<file path="src/rtl/nib_ext_pkg.sv">
// Shared definitions for the extreme-value tracker: mode encodings and the
// index-width helper used by the top and the reduction tree.
package nib_ext_pkg;

  localparam logic MODE_MAX = 1'b0;
  localparam logic MODE_MIN = 1'b1;

  // Index width: ceil(log2(nch)), never less than one bit.
  function automatic int calc_iw(input int nch);
    int iw;
    iw = 1;
    while ((1 << iw) < nch) iw++;
    return iw;
  endfunction

endpackage

</file>
<file path="src/rtl/nib_ext_reduce.sv">
// Combinational NCH-way compare tree selecting the max or min channel value;
// on equal values the lower channel index always wins.
module nib_ext_reduce
  import nib_ext_pkg::*;
#(
  parameter int NCH = 4,
  parameter int W   = 4
) (
  input  logic [NCH*W-1:0]          data_i,
  input  logic                      mode_i,
  output logic [W-1:0]              val_o,
  output logic [calc_iw(NCH)-1:0]   idx_o
);

  localparam int IW = calc_iw(NCH);
  localparam int LV = IW;
  localparam int NP = 1 << LV;

  logic [W-1:0]  tv [0:LV][0:NP-1];
  logic [IW-1:0] ti [0:LV][0:NP-1];
  logic          tk [0:LV][0:NP-1];
  logic          take_r;

  // Leaves beyond NCH are padding and marked not-present so they never win.
  // The right (higher-index) node replaces the left only when strictly better.
  always_comb begin
    take_r = 1'b0;
    for (int l = 0; l <= LV; l++) begin
      for (int j = 0; j < NP; j++) begin
        tv[l][j] = '0;
        ti[l][j] = '0;
        tk[l][j] = 1'b0;
      end
    end
    for (int j = 0; j < NCH; j++) begin
      tv[0][j] = data_i[j*W +: W];
      ti[0][j] = IW'(j);
      tk[0][j] = 1'b1;
    end
    for (int l = 0; l < LV; l++) begin
      for (int j = 0; j < (NP >> (l + 1)); j++) begin
        take_r = tk[l][2*j+1] &&
                 (!tk[l][2*j] ||
                  ((mode_i == MODE_MIN) ? (tv[l][2*j+1] < tv[l][2*j])
                                        : (tv[l][2*j+1] > tv[l][2*j])));
        tv[l+1][j] = take_r ? tv[l][2*j+1] : tv[l][2*j];
        ti[l+1][j] = take_r ? ti[l][2*j+1] : ti[l][2*j];
        tk[l+1][j] = tk[l][2*j] | tk[l][2*j+1];
      end
    end
    val_o = tv[LV][0];
    idx_o = ti[LV][0];
  end

endmodule

</file>
<file path="src/rtl/nib_ext_track.sv">
// Pipelined extreme-value tracker: input register, reduction register, then a
// result register carrying change detection and a saturating hold counter.
module nib_ext_track
  import nib_ext_pkg::*;
#(
  parameter int NCH = 4,
  parameter int W   = 4,
  parameter int CW  = 8
) (
  input  logic                     clk,
  input  logic                     reset,
  input  logic                     in_valid,
  input  logic [NCH*W-1:0]         data_in,
  input  logic                     mode,
  output logic                     out_valid,
  output logic [W-1:0]             ext_val,
  output logic [calc_iw(NCH)-1:0]  ext_idx,
  output logic                     chg,
  output logic [CW-1:0]            hold_cnt
);

  localparam int IW = calc_iw(NCH);
  localparam logic [CW-1:0] HOLD_MAX = '1;

  // Handshake: in_valid qualifies data_in/mode for one cycle only; there is no
  // ready, every valid sample is accepted and yields exactly one out_valid pulse.

  logic             s1_vld_q;
  logic [NCH*W-1:0] s1_data_q;
  logic             s1_mode_q;

  logic [W-1:0]     red_val;
  logic [IW-1:0]    red_idx;

  logic             s2_vld_q;
  logic [W-1:0]     s2_val_q;
  logic [IW-1:0]    s2_idx_q;

  logic             out_vld_q;
  logic             chg_q;
  logic             first_done_q;
  logic [W-1:0]     ext_val_q;
  logic [IW-1:0]    ext_idx_q;
  logic [CW-1:0]    hold_q;

  logic             chg_d;
  logic [CW-1:0]    hold_d;

  nib_ext_reduce #(.NCH(NCH), .W(W)) u_reduce (
    .data_i (s1_data_q),
    .mode_i (s1_mode_q),
    .val_o  (red_val),
    .idx_o  (red_idx)
  );

  // Only {idx, val} is compared; the mode that produced it does not matter.
  always_comb begin
    chg_d  = !first_done_q || (s2_idx_q != ext_idx_q) || (s2_val_q != ext_val_q);
    hold_d = chg_d ? '0 : ((hold_q == HOLD_MAX) ? hold_q : hold_q + CW'(1));
  end

  always_ff @(posedge clk) begin
    if (reset) begin
      s1_vld_q     <= 1'b0;
      s1_data_q    <= '0;
      s1_mode_q    <= MODE_MAX;
      s2_vld_q     <= 1'b0;
      s2_val_q     <= '0;
      s2_idx_q     <= '0;
      out_vld_q    <= 1'b0;
      chg_q        <= 1'b0;
      first_done_q <= 1'b0;
      ext_val_q    <= '0;
      ext_idx_q    <= '0;
      hold_q       <= '0;
    end else begin
      s1_vld_q <= in_valid;
      if (in_valid) begin
        s1_data_q <= data_in;
        s1_mode_q <= mode;
      end
      s2_vld_q <= s1_vld_q;
      if (s1_vld_q) begin
        s2_val_q <= red_val;
        s2_idx_q <= red_idx;
      end
      out_vld_q <= s2_vld_q;
      chg_q     <= s2_vld_q & chg_d;
      if (s2_vld_q) begin
        ext_val_q    <= s2_val_q;
        ext_idx_q    <= s2_idx_q;
        hold_q       <= hold_d;
        first_done_q <= 1'b1;
      end
    end
  end

  assign out_valid = out_vld_q;
  assign ext_val   = ext_val_q;
  assign ext_idx   = ext_idx_q;
  assign chg       = chg_q;
  assign hold_cnt  = hold_q;

endmodule

</file>
<file path="config.mk">
export PLATFORM = asap7
export DESIGN_NAME = nib_ext_track
export DESIGN_NICKNAME = d
export VERILOG_FILES = /design/src/rtl/nib_ext_pkg.sv /design/src/rtl/nib_ext_reduce.sv /design/src/rtl/nib_ext_track.sv
export SDC_FILE = /design/constraint.sdc
export NUM_CORES = 1
export LEC_CHECK = 0
export BUFFER_PORTS_ARGS = -buffer_cell BUFx3_ASAP7_75t_R
export CORE_MARGIN = 3
export CORE_UTILIZATION = 59
export CORNER = BC
export DETAILED_ROUTE_END_ITERATION = 10
export GPL_ROUTABILITY_DRIVEN = 0
export GPL_TIMING_DRIVEN = 0
export PLACE_DENSITY = 0.82
export SYNTH_ARGS = -nofsm -noshare
export SYNTH_HDL_FRONTEND = slang
export SYNTH_SLANG_ARGS = --single-unit
</file>
<file path="constraint.sdc">
# times in ps, capacitances in fF
create_clock -name clk -period 340 [get_ports clk]
set_clock_uncertainty 5 [all_clocks]
set_input_delay 34 -clock clk [delete_from_list [all_inputs] [get_ports clk]]
set_output_delay 34 -clock clk [all_outputs]
set_load 3 [all_outputs]
</file>
; ---- Yosys cells after proc, flatten, opt, wreduce, memory -nomap -nowiden
; Cells that the tools add are included.
[word_totals]
word_cells = 39
out_inout_bits = 16
reg_bits = 42
input_bits = 20
[classes]
reduce_logical = 4
n_lt_le_gt_ge = 6
n_eq_ne = 4
muxes = 11
bitwise_logic = 1
addsub = 1
[op_table]
columns = operator, n
row1 = $mux W8, 2
row2 = $gt A4 B4 Y1, 3
row3 = $lt A4 B4 Y1, 3
row4 = $mux W4, 3
row5 = $add A8 B1 Y8 const B, 1
row6 = $eq A8 B8 Y1 const B, 1
row7 = $mux W1, 5
row8 = $ne A4 B4 Y1, 1
row9 = $logic_or A1 B1 Y1, 2
row10 = $mux W2, 1
row11 = $ne A2 B2 Y1, 1
row12 = $ne A2 B2 Y1 const B, 1
row13 = $reduce_and A2 Y1, 1
row14 = $and A1 B1 Y1, 1
row15 = $logic_not A1 Y1, 1

; ---- Logic depth before layout (Yosys ltp)
; Gate-level depths: netlist (run 1).
[logic_depth]
word_depth = 6
ltp_mapped = 12
depth_no_buf = 10

; ---- Modules after synthesis
; A second synthesis (run 1) with hierarchy kept.
[unflattened]
cells_unflattened = 310
area_unflattened_um2 = 37.339
[modules_own_cells]
columns = module, seq_area_each_um2, n_inst, area_per_inst_um2, cells_per_inst
row1 = nib_ext_track, 12.247, 1, 26.463, 208
row2 = nib_ext_reduce, 0.000, 1, 10.877, 102

; ---- Worst setup path before layout (run 1)
; OpenSTA, ideal clock, no wires.
[synth_timing]
path_kind = reg2reg
from = register s1_data_q[3]
to = register s2_idx_q[0]
stages_incl_launch_ff = 12
arrival_time_ps = 280.1
t_required_ps = 324.9
setup_time_ps = 10.1
path_buffers = 1
period_less_slack_ps = 295.2
slack_ps = 44.8
cell_sequence = DFFHQNx1 -> XOR2x2 -> OR2x2 -> AO21x2 -> AO21x1 -> AO21x2 -> XOR2x2 -> AND4x1 -> AOI211x1 -> BUFx6f -> AO21x1 -> OA211x2
[synth_via]
elab_chain_cells = 6
word_cells_on_any_way = 9
cone_classes = order compare: 4 / mux: 5
[synth_lines]
columns = element, line
row1 = "start, declared", nib_ext_track.sv:29  ; logic [NCH*W-1:0] s1_data_q;
row2 = "start signal, assigned", nib_ext_track.sv:79  ; s1_data_q <= data_in;
row3 = $gt A4 B4 Y1 / $lt A4 B4 Y1 (equally long branches), "nib_ext_reduce.sv:45, nib_ext_reduce.sv:44"
row4 = $mux W1, nib_ext_reduce.sv:44  ; ((mode_i == MODE_MIN) ? (tv[l][2*j+1] < tv[l][2*j])
row5 = $mux W4, nib_ext_reduce.sv:46  ; tv[l+1][j] = take_r ? tv[l][2*j+1] : tv[l][2*j];
row6 = $gt A4 B4 Y1 / $lt A4 B4 Y1 (equally long branches), "nib_ext_reduce.sv:45, nib_ext_reduce.sv:44"
row7 = $mux W1, nib_ext_reduce.sv:44
row8 = $mux W2 *, nib_ext_reduce.sv:47  ; ti[l+1][j] = take_r ? ti[l][2*j+1] : ti[l][2*j];
row9 = "end signal, assigned", nib_ext_track.sv:85  ; s2_idx_q <= red_idx;
row10 = "end, declared", nib_ext_track.sv:37  ; logic [IW-1:0] s2_idx_q;
; Mark *: on every way between the ends. The rest lies on a longest branch, timed or not.
; A chain may end at the register's enable or synchronous reset.

; ---- Final worst setup path (run 1)
[layout_timing]
from = register s1_data_q[3]
to = register s2_val_q[0]
[layout_via]
elab_chain_cells = 6
word_cells_on_any_way = 8
cone_classes = order compare: 4 / mux: 4
[layout_lines]
columns = element, line
row1 = $gt A4 B4 Y1 / $lt A4 B4 Y1 (equally long branches), "nib_ext_reduce.sv:45, nib_ext_reduce.sv:44"
row2 = $mux W1, nib_ext_reduce.sv:44
row3 = $mux W4 *, nib_ext_reduce.sv:46
row4 = $gt A4 B4 Y1 / $lt A4 B4 Y1 (equally long branches), "nib_ext_reduce.sv:45, nib_ext_reduce.sv:44"
row5 = $mux W1, nib_ext_reduce.sv:44
row6 = $mux W4 *, nib_ext_reduce.sv:46
row7 = "end signal, assigned", nib_ext_track.sv:84  ; s2_val_q <= red_val;
row8 = "end, declared", nib_ext_track.sv:36  ; logic [W-1:0] s2_val_q;
; Marks and branches as above.

==> results.yml, run 1 <==
status:
  status: "complete, no violations"
routing:
  drtAntennaViolNets: 0
  drc: 0
  wl_m4_um: 87
  routed_wl_um: 709
  drtIter0Drc: 83
  dr.max_layer_used: "M5"
  vias_per_cell: 6.75
  vias: 2668
  wl_m2_um: 266
  route.m3.wl_um: 338
  routedWlPerCell_um: 1.79
  first_pass_iters: 2
floorplan:
  initial_core_util_pct: 63.5
  die_x_um: 14.1
  die_area_um2: 198
  ioPinCount: 36
  dieHeight_um: 14.1
  core_um2: 60.4
  std_cell_rows: 28
run:
  max_cap_viol_count: 0
cts:
  h-tree-depth: 2
  clock-sinks: 42
  path_clk_slew_ps: 29
  clock_latency_ps: 41
  cts_root_buf: "BUFx2"
  cts_hold_buf: 2
  postCtsSetupBuffers: 0
  cts-resized-gates: 0
  clk_path_buf_depth: 2
  cts-buffers-inserted: 5
  cts_tree: "done"
layout:
  final_common_cell: "DFFHQNx1"
  n_antenna_cell: 0
  final_cell_mix: "42 x DFFHQNx1, 37 x OA211x2, 35 x NAND2x1, 35 x BUFx3, 34 x INVx1"
  nets: 358
  drive_gt1_share_pct: 45.1
  synthToLayoutAreaGrowth_pct: 14.7
sta:
  fin_crit_sh_pct: 91.2
  slew_violations: 0
  finalSetupTns_ps: 0
  rsz0062_at_grt: "no"
  worst_pin_slew_ps: 47.7
  max_freq_mhz: 3230
  slew_headroom_pct: 85.1
  setup_viol: 0
  finalHoldViolCount: 0
  period_needed_ps: 310
critical_path:
  crit_buf_inv: 1
  crit_path_start_kind: "flip-flop"
  required_ps: 369
  slowest_delay_ps: 58
  arrival_ps: 339
  path_delay_family: "compound AO/OA/AOI/OAI gates"
  worst-path-max-fanout: 10
  worstSetupPathType: "flip-flop to flip-flop"
  worstSetupEndpointType: "flip-flop"
  cp_cell_sequence: "XOR2x2 -> OR2x2 -> AO21x2 -> AO21x1 -> AO21x2 -> XOR2x2 -> AND4x1 -> AOI211x1 -> BUFx6f -> NOR3x1 -> OA211x2"
  cpMaxStageDelayCell: "DFFHQNx1"
logic_synthesis:
  ys_ff_latch: 42
  syn_inst: 295
  syn_area_um2: 38.4
  synth_cell_types: 37
  yosys_warnings: 1
  yosysSeqAreaShare_pct: 31.9
  synth_area_per_cell_um2: 0.130
  synthesis.nets: 315
placement:
  dpl.hpwl_um: 582
  port_buffers: 34
global_routing:
  grt_max_degree: 14
  groute.usage.overall_pct: 4.36
  grt_remaining_overflow: 0
  grt_pass1_wl_mm: 1.15
  grt_pass1_vias: 2507
power:
  ir_drop_uv: 2810
  power.leakage_nw: 26.8
  p_per_area_mw_per_mm2: 12300
  p_total_uw: 540
min_path:
  min_path_type: "input port to flip-flop"
routing by layer:
metal	vias to the layer above	global-route usage, %
M1	1121	-
M2	1426	8.93
M5	0	0.875
M3	100	8.53
M6	0	0
M4	21	2.88
M7	-	0
cell usage after synthesis, drive strengths merged:
library cell,number,share of area [%]
AO22,4,1.4
INV,37,4.3
OA21,6,1.6
NOR3,3,1.3
AOI211,6,2.7
OA211,37,11
AOI21,7,2.1
OR3,6,1.4
OAI22,1,0.38
XOR2,10,4.2
AND3,7,1.6
OA31,2,1.1
AO211,5,3.0
NAND3,1,0.42
AO21,16,3.8
OAI21,1,0.30
BUF,16,3.5
OR4,4,1.1
XNOR2,4,1.7
AO221,3,1.1
MAJ,1,0.34
DFFHQN,42,32
AND2,12,2.7
AO31,2,1.2
AO32,1,0.34
NOR2,10,2.3
AOI22,2,0.76
AOI221,2,1.1
AND4,7,1.9
NAND2,35,8.0
OR2,5,1.1
sequential cells by signal, summed over array words and instances (netlist names):
register,cells
s1_data_q,16
hold_cnt,8
ext_val,4
s2_val_q,4
ext_idx,2
s2_idx_q,2
chg,1
first_done_q,1
out_valid,1
s1_mode_q,1
s1_vld_q,1
s2_vld_q,1
final timing paths:
kind	startpoint	to	slack, ps	cells past startpoint
max	s1_data_q[3]	s2_val_q[0]	30	11
min	data_in[8]	s1_data_q[8]	4	2
max reg2reg	s1_data_q[3]	s2_val_q[0]	30	11
min reg2reg	first_done_q	first_done_q	34	1
report_power, final:
part	internal (mW)	total [mW]	switching (mW)
Clock	0.0616	0.127	0.0651
Sequential	0.198	0.211	0.0127
Combinational	0.104	0.202	0.0984
final cells by class:
class	count	area, um2
multi-input cells	200	23.1
repair buffers	36	3.12
clock buffers	7	0.831
flip-flops and latches	42	12.2
well taps	56	1.63
fillers	337	16.4
clock inverters	1	0.0729
plain buffers	16	1.33
inverters	37	1.66
through the flow:
| step | setup WS (ps) | hold WS (ps) | area, um2 | instances | util, % |
|---|---|---|---|---|---|
| after floorplan | 44.8 | 28.9 | 38.4 | 295 | - |
| after global placement | 34.1 | 30.7 | 43.0 | 385 | 71.1 |
| after detailed placement | 30.3 | 32.8 | 43.0 | 385 | 71.1 |
| after CTS | 31.7 | 4.16 | 44.0 | 395 | 72.9 |
| after global routing | 22.7 | 2.33 | 44.0 | 395 | 72.9 |
| final | 30.0 | 4.19 | 44.0 | 395 | 72.9 |
logic make-up after synthesis:
group,count (synthesis),synth area share [%]
AO/OA/AOI/OAI,95,32.3
AND/OR/NAND/NOR,90,21.7
buffers and inverters,53,7.79
flip-flops,42,31.9
XOR/XNOR,14,5.89
adder cells (fa/ha/maj),1,0.342
No activity file was read; power rests on OpenSTA's default activity.
==> run 2, diff against run 1 <==
--- a/config.mk
+++ b/config.mk
@@ -5,6 +5,7 @@
 export SDC_FILE = /design/constraint.sdc
 export NUM_CORES = 1
 export LEC_CHECK = 0
+export ABC_AREA = 1
 export BUFFER_PORTS_ARGS = -buffer_cell BUFx3_ASAP7_75t_R
 export CORE_MARGIN = 3
 export CORE_UTILIZATION = 59
==> run 2 against run 1 <==
Effect of this change:
- critical path depth grew 3
- cell count up 12%
- count of clock-buffer cells in the layout did not move
- critical path type unchanged
- largest cell class unchanged
==> results.yml, run 2 <==
status:
  status: "complete, no violations"
layout:
  multi_input_area_um2: 23.6
  largest_reg_flops: 16
  final_common_cell: "OA21x2"
  drive_gt1_share_pct: 42.0
  regMostFlops: "s1_data_q"
  final_cell_mix: "49 x OA21x2, 48 x INVx1, 42 x DFFHQNx1"
  seqCellArea_um2: 12.2
  synthToLayoutAreaGrowth_pct: 17.2
  nets: 402
  fillers: 354
  stdcell_count: 441
  n_antenna_cell: 0
cts:
  clock-sinks: 42
  cts_tree: "done"
  cts-buffers-inserted: 5
  clock_latency_ps: 41
  path_clk_slew_ps: 30
  clk_path_buf_depth: 2
  cts-resized-gates: 0
  cts_root_buf: "BUFx2"
  h-tree-depth: 2
critical_path:
  cpMaxStageDelayCell: "DFFHQNx1"
  worstSetupEndpointType: "flip-flop"
  cp_cell_sequence: "XNOR2x2 -> NAND2x2 -> INVx3 -> AOI21x1 -> NAND2x2 -> AOI21x1 -> NOR2x2 -> XOR2x2 -> NOR2x2 -> AOI21x1 -> NAND2x2 -> OAI21x1 -> OAI21x1 -> OAI21x1"
  crit_path_start_kind: "flip-flop"
  reg2reg_slack_ps: 26
  worst-path-max-fanout: 6
  required_ps: 366
  slowest_delay_ps: 57
  worstSetupPathType: "flip-flop to flip-flop"
  crit_buf_inv: 1
  arrival_ps: 340
  path_delay_family: "compound AO/OA/AOI/OAI gates"
floorplan:
  std_cell_rows: 29
  dieHeight_um: 14.2
  die_x_um: 14.2
  core_um2: 63.4
  initial_core_util_pct: 62.0
  ioPinCount: 36
  die_area_um2: 201
sta:
  worst_pin_slew_ps: 57.6
  max_freq_mhz: 3190
  finalSetupTns_ps: 0
  fin_crit_sh_pct: 92.2
  hold_ws_ps: 4.06
  slew_headroom_pct: 82.0
  period_needed_ps: 314
  rsz0062_at_grt: "no"
  setup_viol: 0
  finalHoldViolCount: 0
  slew_violations: 0
routing:
  drc: 0
  drtAntennaViolNets: 0
  wl_m2_um: 272
  first_pass_iters: 4
  routed_wl_um: 703
  vias_per_cell: 6.01
  wl_m4_um: 59
  route.m3.wl_um: 344
  routedWlPerCell_um: 1.59
  vias: 2652
  drtIter0Drc: 67
logic_synthesis:
  synth_cell_types: 28
  synthesis.nets: 345
  syn_area_um2: 39.3
  ys_async_sr_fraction_pct: 0
  synth_top_area_share_pct: 31.1
  synth_ff_type: "DFFHQNx1"
  ys_ff_latch: 42
  synth_area_per_cell_um2: 0.121
  syn_inst: 325
  yosysMostFrequentCell: "OA21x2"
  synth_area_leader_cell: "DFFHQNx1"
  synth_area_leaders: "DFFHQNx1 31%, OA21x2 13%, AOI21x1 10%"
  yosys_warnings: 1
  yosysSeqAreaShare_pct: 31.1
  synth_commonest_cells: "49 x OA21x2, 48 x INVx1, 42 x DFFHQNx1"
global_routing:
  grt_remaining_overflow: 0
  groute.usage.overall_pct: 4.55
  grt_pass1_vias: 2595
  grt_pass1_wl_mm: 1.20
  grt_max_degree: 14
power:
  ir_drop_uv: 4850
  p_sw_share_pct: 37.2
  power.share.combinational_pct: 40.6
  power_switching_uw: 216
  intPower_uw: 363
  pwr-share-seq_pct: 37.0
  clkPwrFrac_pct: 22.4
  p_per_area_mw_per_mm2: 12600
  power.leakage_nw: 28.8
min_path:
  min_path_type: "input port to flip-flop"
run:
  max_cap_viol_count: 0
placement:
  dpl.hpwl_um: 570
  dp.cells: 416
  port_buffers: 33
## run 2: cell types whose count changed in the layout (fill, tap and decap cells not counted), sizes merged, moves of 7 or more
cell	change
OA21	+43
OA211	-33
AOI21	+28
OAI21	+20
INV	+19
NOR2	+19
AO21	-13
BUF	+8
AND4	-7
## run 2: metal layers
layer | vias to the layer above | global-route usage [%] | share of wire (%)
M1 | 1149 | - | -
M2 | 1406 | 9.19 | 39
M3 | 76 | 9.38 | 49
M4 | 21 | 2.17 | 8.4
M5 | 0 | 1.28 | 3.8
M6 | 0 | 0 | 0
M7 | - | 0 | 0
## run 2: worst register-to-register path, stage by stage, from the launching register on
cell      delay [ps]
DFFHQNx1          57
XNOR2x2           34
NAND2x2           13
INVx3              8
AOI21x1           18
NAND2x2           18
AOI21x1           15
NOR2x2            16
XOR2x2            30
NOR2x2            10
AOI21x1           18
NAND2x2           19
OAI21x1           20
OAI21x1           12
OAI21x1           11
## run 2: kinds of logic after synthesis
group | after synthesis | share of synthesized area [%]
XOR/XNOR | 16 | 6.60
AO/OA/AOI/OAI | 114 | 31.9
AND/OR/NAND/NOR | 87 | 21.6
flip-flops | 42 | 31.1
buffers and inverters | 66 | 8.75
## run 2: metrics by stage
step	setup slack, ps	util, %	total power, mW	instance area [um2]
after floorplan	42.8	-	0.427	39.3
after detailed placement	29.6	69.2	0.452	43.9
final	26.4	72.7	0.579	46.1
after global routing	12.1	72.7	0.598	46.1
after global placement	31.9	69.2	0.450	43.9
after CTS	27.0	72.7	0.581	46.1
## run 2: power groups by stage
stage	clock [mW]	combinational (mW)	sequential, mW
floorplan	0	0.206	0.220
detailed placement	0	0.231	0.222
global route	0.136	0.246	0.216
finish	0.130	0.235	0.214
CTS	0.131	0.236	0.215
global placement	0	0.228	0.221
## run 2: layout make-up
cell class                      count  area share (%)
Buffer                             10            1.83
Inverter                           56            5.63
Tap cell                           58            3.67
Sequential cell                    42            26.6
Timing Repair Buffer               50            8.95
Multi-Input combinational cell    217            51.3
Clock buffer                        7            1.90
Clock inverter                      1           0.158
## run 2: repair_timing
action / in CTS / in global routing
hold buffers: 17 / 0
setup buffers: 0 / 0
endpoints found under the hold margin: 17 / 0
## run 2: final timing paths
kind | endpoint | from | cells after the start
worst max-delay path | s2_val_q[1] | s1_data_q[3] | 14
worst min register to register | first_done_q | first_done_q | 1
worst min-delay path | s1_data_q[2] | data_in[2] | 2
worst max register to register | s2_val_q[1] | s1_data_q[3] | 14
==> run 3, diff against run 2 <==
--- a/config.mk
+++ b/config.mk
@@ -8,7 +8,7 @@
 export ABC_AREA = 1
 export BUFFER_PORTS_ARGS = -buffer_cell BUFx3_ASAP7_75t_R
 export CORE_MARGIN = 3
-export CORE_UTILIZATION = 59
+export CORE_UTILIZATION = 60
 export CORNER = BC
 export DETAILED_ROUTE_END_ITERATION = 10
 export GPL_ROUTABILITY_DRIVEN = 0
@@ -16,4 +16,6 @@
 export PLACE_DENSITY = 0.82
 export SYNTH_ARGS = -nofsm -noshare
 export SYNTH_HDL_FRONTEND = slang
+export SYNTH_HIERARCHICAL = 1
+export SYNTH_MINIMUM_KEEP_SIZE = 0
 export SYNTH_SLANG_ARGS = --single-unit
==> run 3 against run 2 <==
Effect of this change:
- hold slack lost 2.3 ps
- sequential power fell by 4%
- largest cell class unchanged
- cell count rose by 18%
- worst setup slack lost 16 ps
- non-clock buffer count increased by 8
- highest routed layer unchanged
- flip-flop and latch count unchanged
==> results.yml, run 3 <==
status:
  status: "complete, no violations"
critical_path:
  cpMaxStageDelayCell: "DFFHQNx1"
  required_ps: 369
  crit_path_start_kind: "flip-flop"
  slowest_delay_ps: 39
  arrival_ps: 359
  reg2reg_slack_ps: 10
  worstSetupEndpointType: "flip-flop"
  startpoint: "s1_data_q[11]"
  cp_cell_sequence: "INVx1 -> INVx1 -> NAND2x1 -> OAI21x1 -> INVx1 -> OAI21x1 -> NAND2x1 -> AOI21x1 -> NOR2x1 -> NOR2x1 -> OAI21x1 -> INVx1 -> OAI21x1 -> NAND2x2 -> NAND2x1 -> BUFx2 -> OA211x2"
  worstSetupPathType: "flip-flop to flip-flop"
  worst-path-max-fanout: 6
  rr_startpoint: "s1_data_q[11]"
global_routing:
  groute.usage.overall_pct: 4.42
  grt_pass1_vias: 2977
  grt_remaining_overflow: 0
  grt_max_degree: 15
  grt_pass1_wl_mm: 1.35
logic_synthesis:
  synth_xor_area_share_pct: 8.88
  yosys.area_share.simple_pct: 25.5
  synth_commonest_cells: "59 x INVx1, 56 x AOI21x1, 45 x NOR2x1"
  yosysMostFrequentCell: "INVx1"
  synth_comb_area_leader: "compound AO/OA/AOI/OAI gates"
  synth_compound_area_share_pct: 29.9
  ys_async_sr_fraction_pct: 0
  yosysSeqAreaShare_pct: 25.7
  syn_inst: 396
  synth_top_area_share_pct: 25.7
  synth_ff_type: "DFFHQNx1"
  yosys_warnings: 33
  ys_ff_latch: 42
  synthesis.nets: 416
  synth_area_leaders: "DFFHQNx1 26%, AOI21x1 14%, NOR2x1 8.3%"
  syn_area_um2: 47.6
  synth_adder_area_share_pct: 0
  synth_area_per_cell_um2: 0.120
  synth_cell_types: 25
  synth_area_leader_cell: "DFFHQNx1"
power:
  pwr-share-seq_pct: 34.0
  ir_drop_uv: 2710
  power.share.combinational_pct: 50.2
  p_total_uw: 606
  intPower_uw: 345
  power_switching_uw: 261
  p_sw_share_pct: 43.1
  power.leakage_nw: 34.2
  p_per_area_mw_per_mm2: 11000
  clkPwrFrac_pct: 15.9
sta:
  fin_crit_sh_pct: 97.1
  period_needed_ps: 330
  finalSetupTns_ps: 0
  setup_viol: 0
  worst_pin_slew_ps: 72.4
  max_freq_mhz: 3030
  slew_headroom_pct: 77.4
  slew_violations: 0
  finalHoldViolCount: 0
  rsz0062_at_grt: "no"
floorplan:
  std_cell_rows: 32
  die_x_um: 14.9
  initial_core_util_pct: 62.2
  die_area_um2: 222
  ioPinCount: 36
  core_um2: 76.5
  dieHeight_um: 14.9
cts:
  clock_latency_ps: 42
  clk_path_buf_depth: 2
  path_clk_slew_ps: 32
  clock-sinks: 42
  cts_root_buf: "BUFx2"
  cts-buffers-inserted: 5
  cts_tree: "done"
  h-tree-depth: 2
routing:
  route.m3.wl_um: 394
  wl_m2_um: 311
  routed_wl_um: 797
  drtAntennaViolNets: 0
  vias: 3108
  drtIter0Drc: 67
  wl_m4_um: 72
  drc: 0
  first_pass_iters: 4
  routedWlPerCell_um: 1.53
  vias_per_cell: 5.95
layout:
  nets: 477
  synthToLayoutAreaGrowth_pct: 15.4
  drive_gt1_share_pct: 39.5
  regMostFlops: "s1_data_q"
  n_antenna_cell: 0
  final_common_cell: "AOI21x1"
  final_cell_mix: "56 x AOI21x1, 52 x INVx1, 45 x NOR2x1"
  largest_reg_flops: 16
run:
  max_cap_viol_count: 0
placement:
  dpl.hpwl_um: 663
  port_buffers: 33
min_path:
  min_path_type: "input port to flip-flop"
  min-delay-start: "reset"
-- run 3: cell count changes in the layout (fill, tap and decap cells not counted), sizes merged, moves of 8 or more --
cell,previous run,this run
NAND3,2,10
AOI21,35,56
NAND2,41,51
NOR2,29,50
INV,57,74
OA21,49,35
-- run 3: cell type report --
| type | instances | area [um2] |
|---|---|---|
| fill | 394 | 21.5 |
| tap | 64 | 1.87 |
| sequential | 42 | 12.2 |
| clock buffer | 5 | 0.365 |
| timing repair buffer | 54 | 4.48 |
| inverter | 71 | 3.47 |
| clock inverter | 3 | 0.248 |
| multi-input combinational | 269 | 30.9 |
| buffer | 14 | 1.40 |
-- run 3: cell families (layout without fill, tap and decap cells) --
logic type	Yosys count	after routing
compound gates	127	127
simple gates	116	116
buf+inv	85	147
flops	42	42
xor+xnor	26	26
-- run 3: power by group through the flow --
stage	sequential (mW)	clock, mW	combinational (mW)
detailed placement	0.213	0	0.294
CTS	0.206	0.0979	0.299
finish	0.206	0.0961	0.304
global placement	0.212	0	0.290
floorplan	0.212	0	0.266
global route	0.207	0.102	0.318
-- run 3: timing repair --
item | CTS | global route
gates resized for setup | 0 | 12
setup buffers | 0 | 4
endpoints found under the hold margin | 17 | 0
setup endpoints to repair | 0 | 6
hold buffers | 17 | 0
-- run 3: path summary, 6_finish.rpt --
| check | endpoint | cells after the start |
|---|---|---|
| worst max-delay path | s2_idx_q[1] | 17 |
| worst min-delay path | out_valid | 2 |
| worst max register to register | s2_idx_q[1] | 17 |
| worst min register to register | ext_idx[1] | 1 |
-- run 3: per-layer routing --
| metal | up-vias | GRT usage, % | share of wire [%] |
|---|---|---|---|
| M4 | 16 | 2.40 | 9.0 |
| M2 | 1646 | 9.00 | 39 |
| M1 | 1366 | - | - |
| M5 | 0 | 1.01 | 2.3 |
| M7 | - | 0 | 0 |
| M3 | 80 | 9.00 | 49 |
| M6 | 0 | 0 | 0 |
-- run 3: critical path, delay by kind of cell, from the launching register on --
family / cells / cell delay, ps
compound gates: 6 / 91
buf+inv: 5 / 69
flops: 1 / 39
simple gates: 6 / 112
-- run 3: per-stage QoR --
stage	hold slack [ps]	setup slack, ps	utilization (%)	instances	cell area, um2
2_1_floorplan	32.9	23.2	-	396	47.6
3_3_place_gp	34.0	9.14	68.4	493	52.4
3_5_place_dp	34.5	4.14	68.4	493	52.4
4_1_cts	0.473	3.61	70.9	518	54.2
5_1_grt	1.02	0.193	71.8	522	55.0
6_report	1.72	9.98	71.8	522	55.0
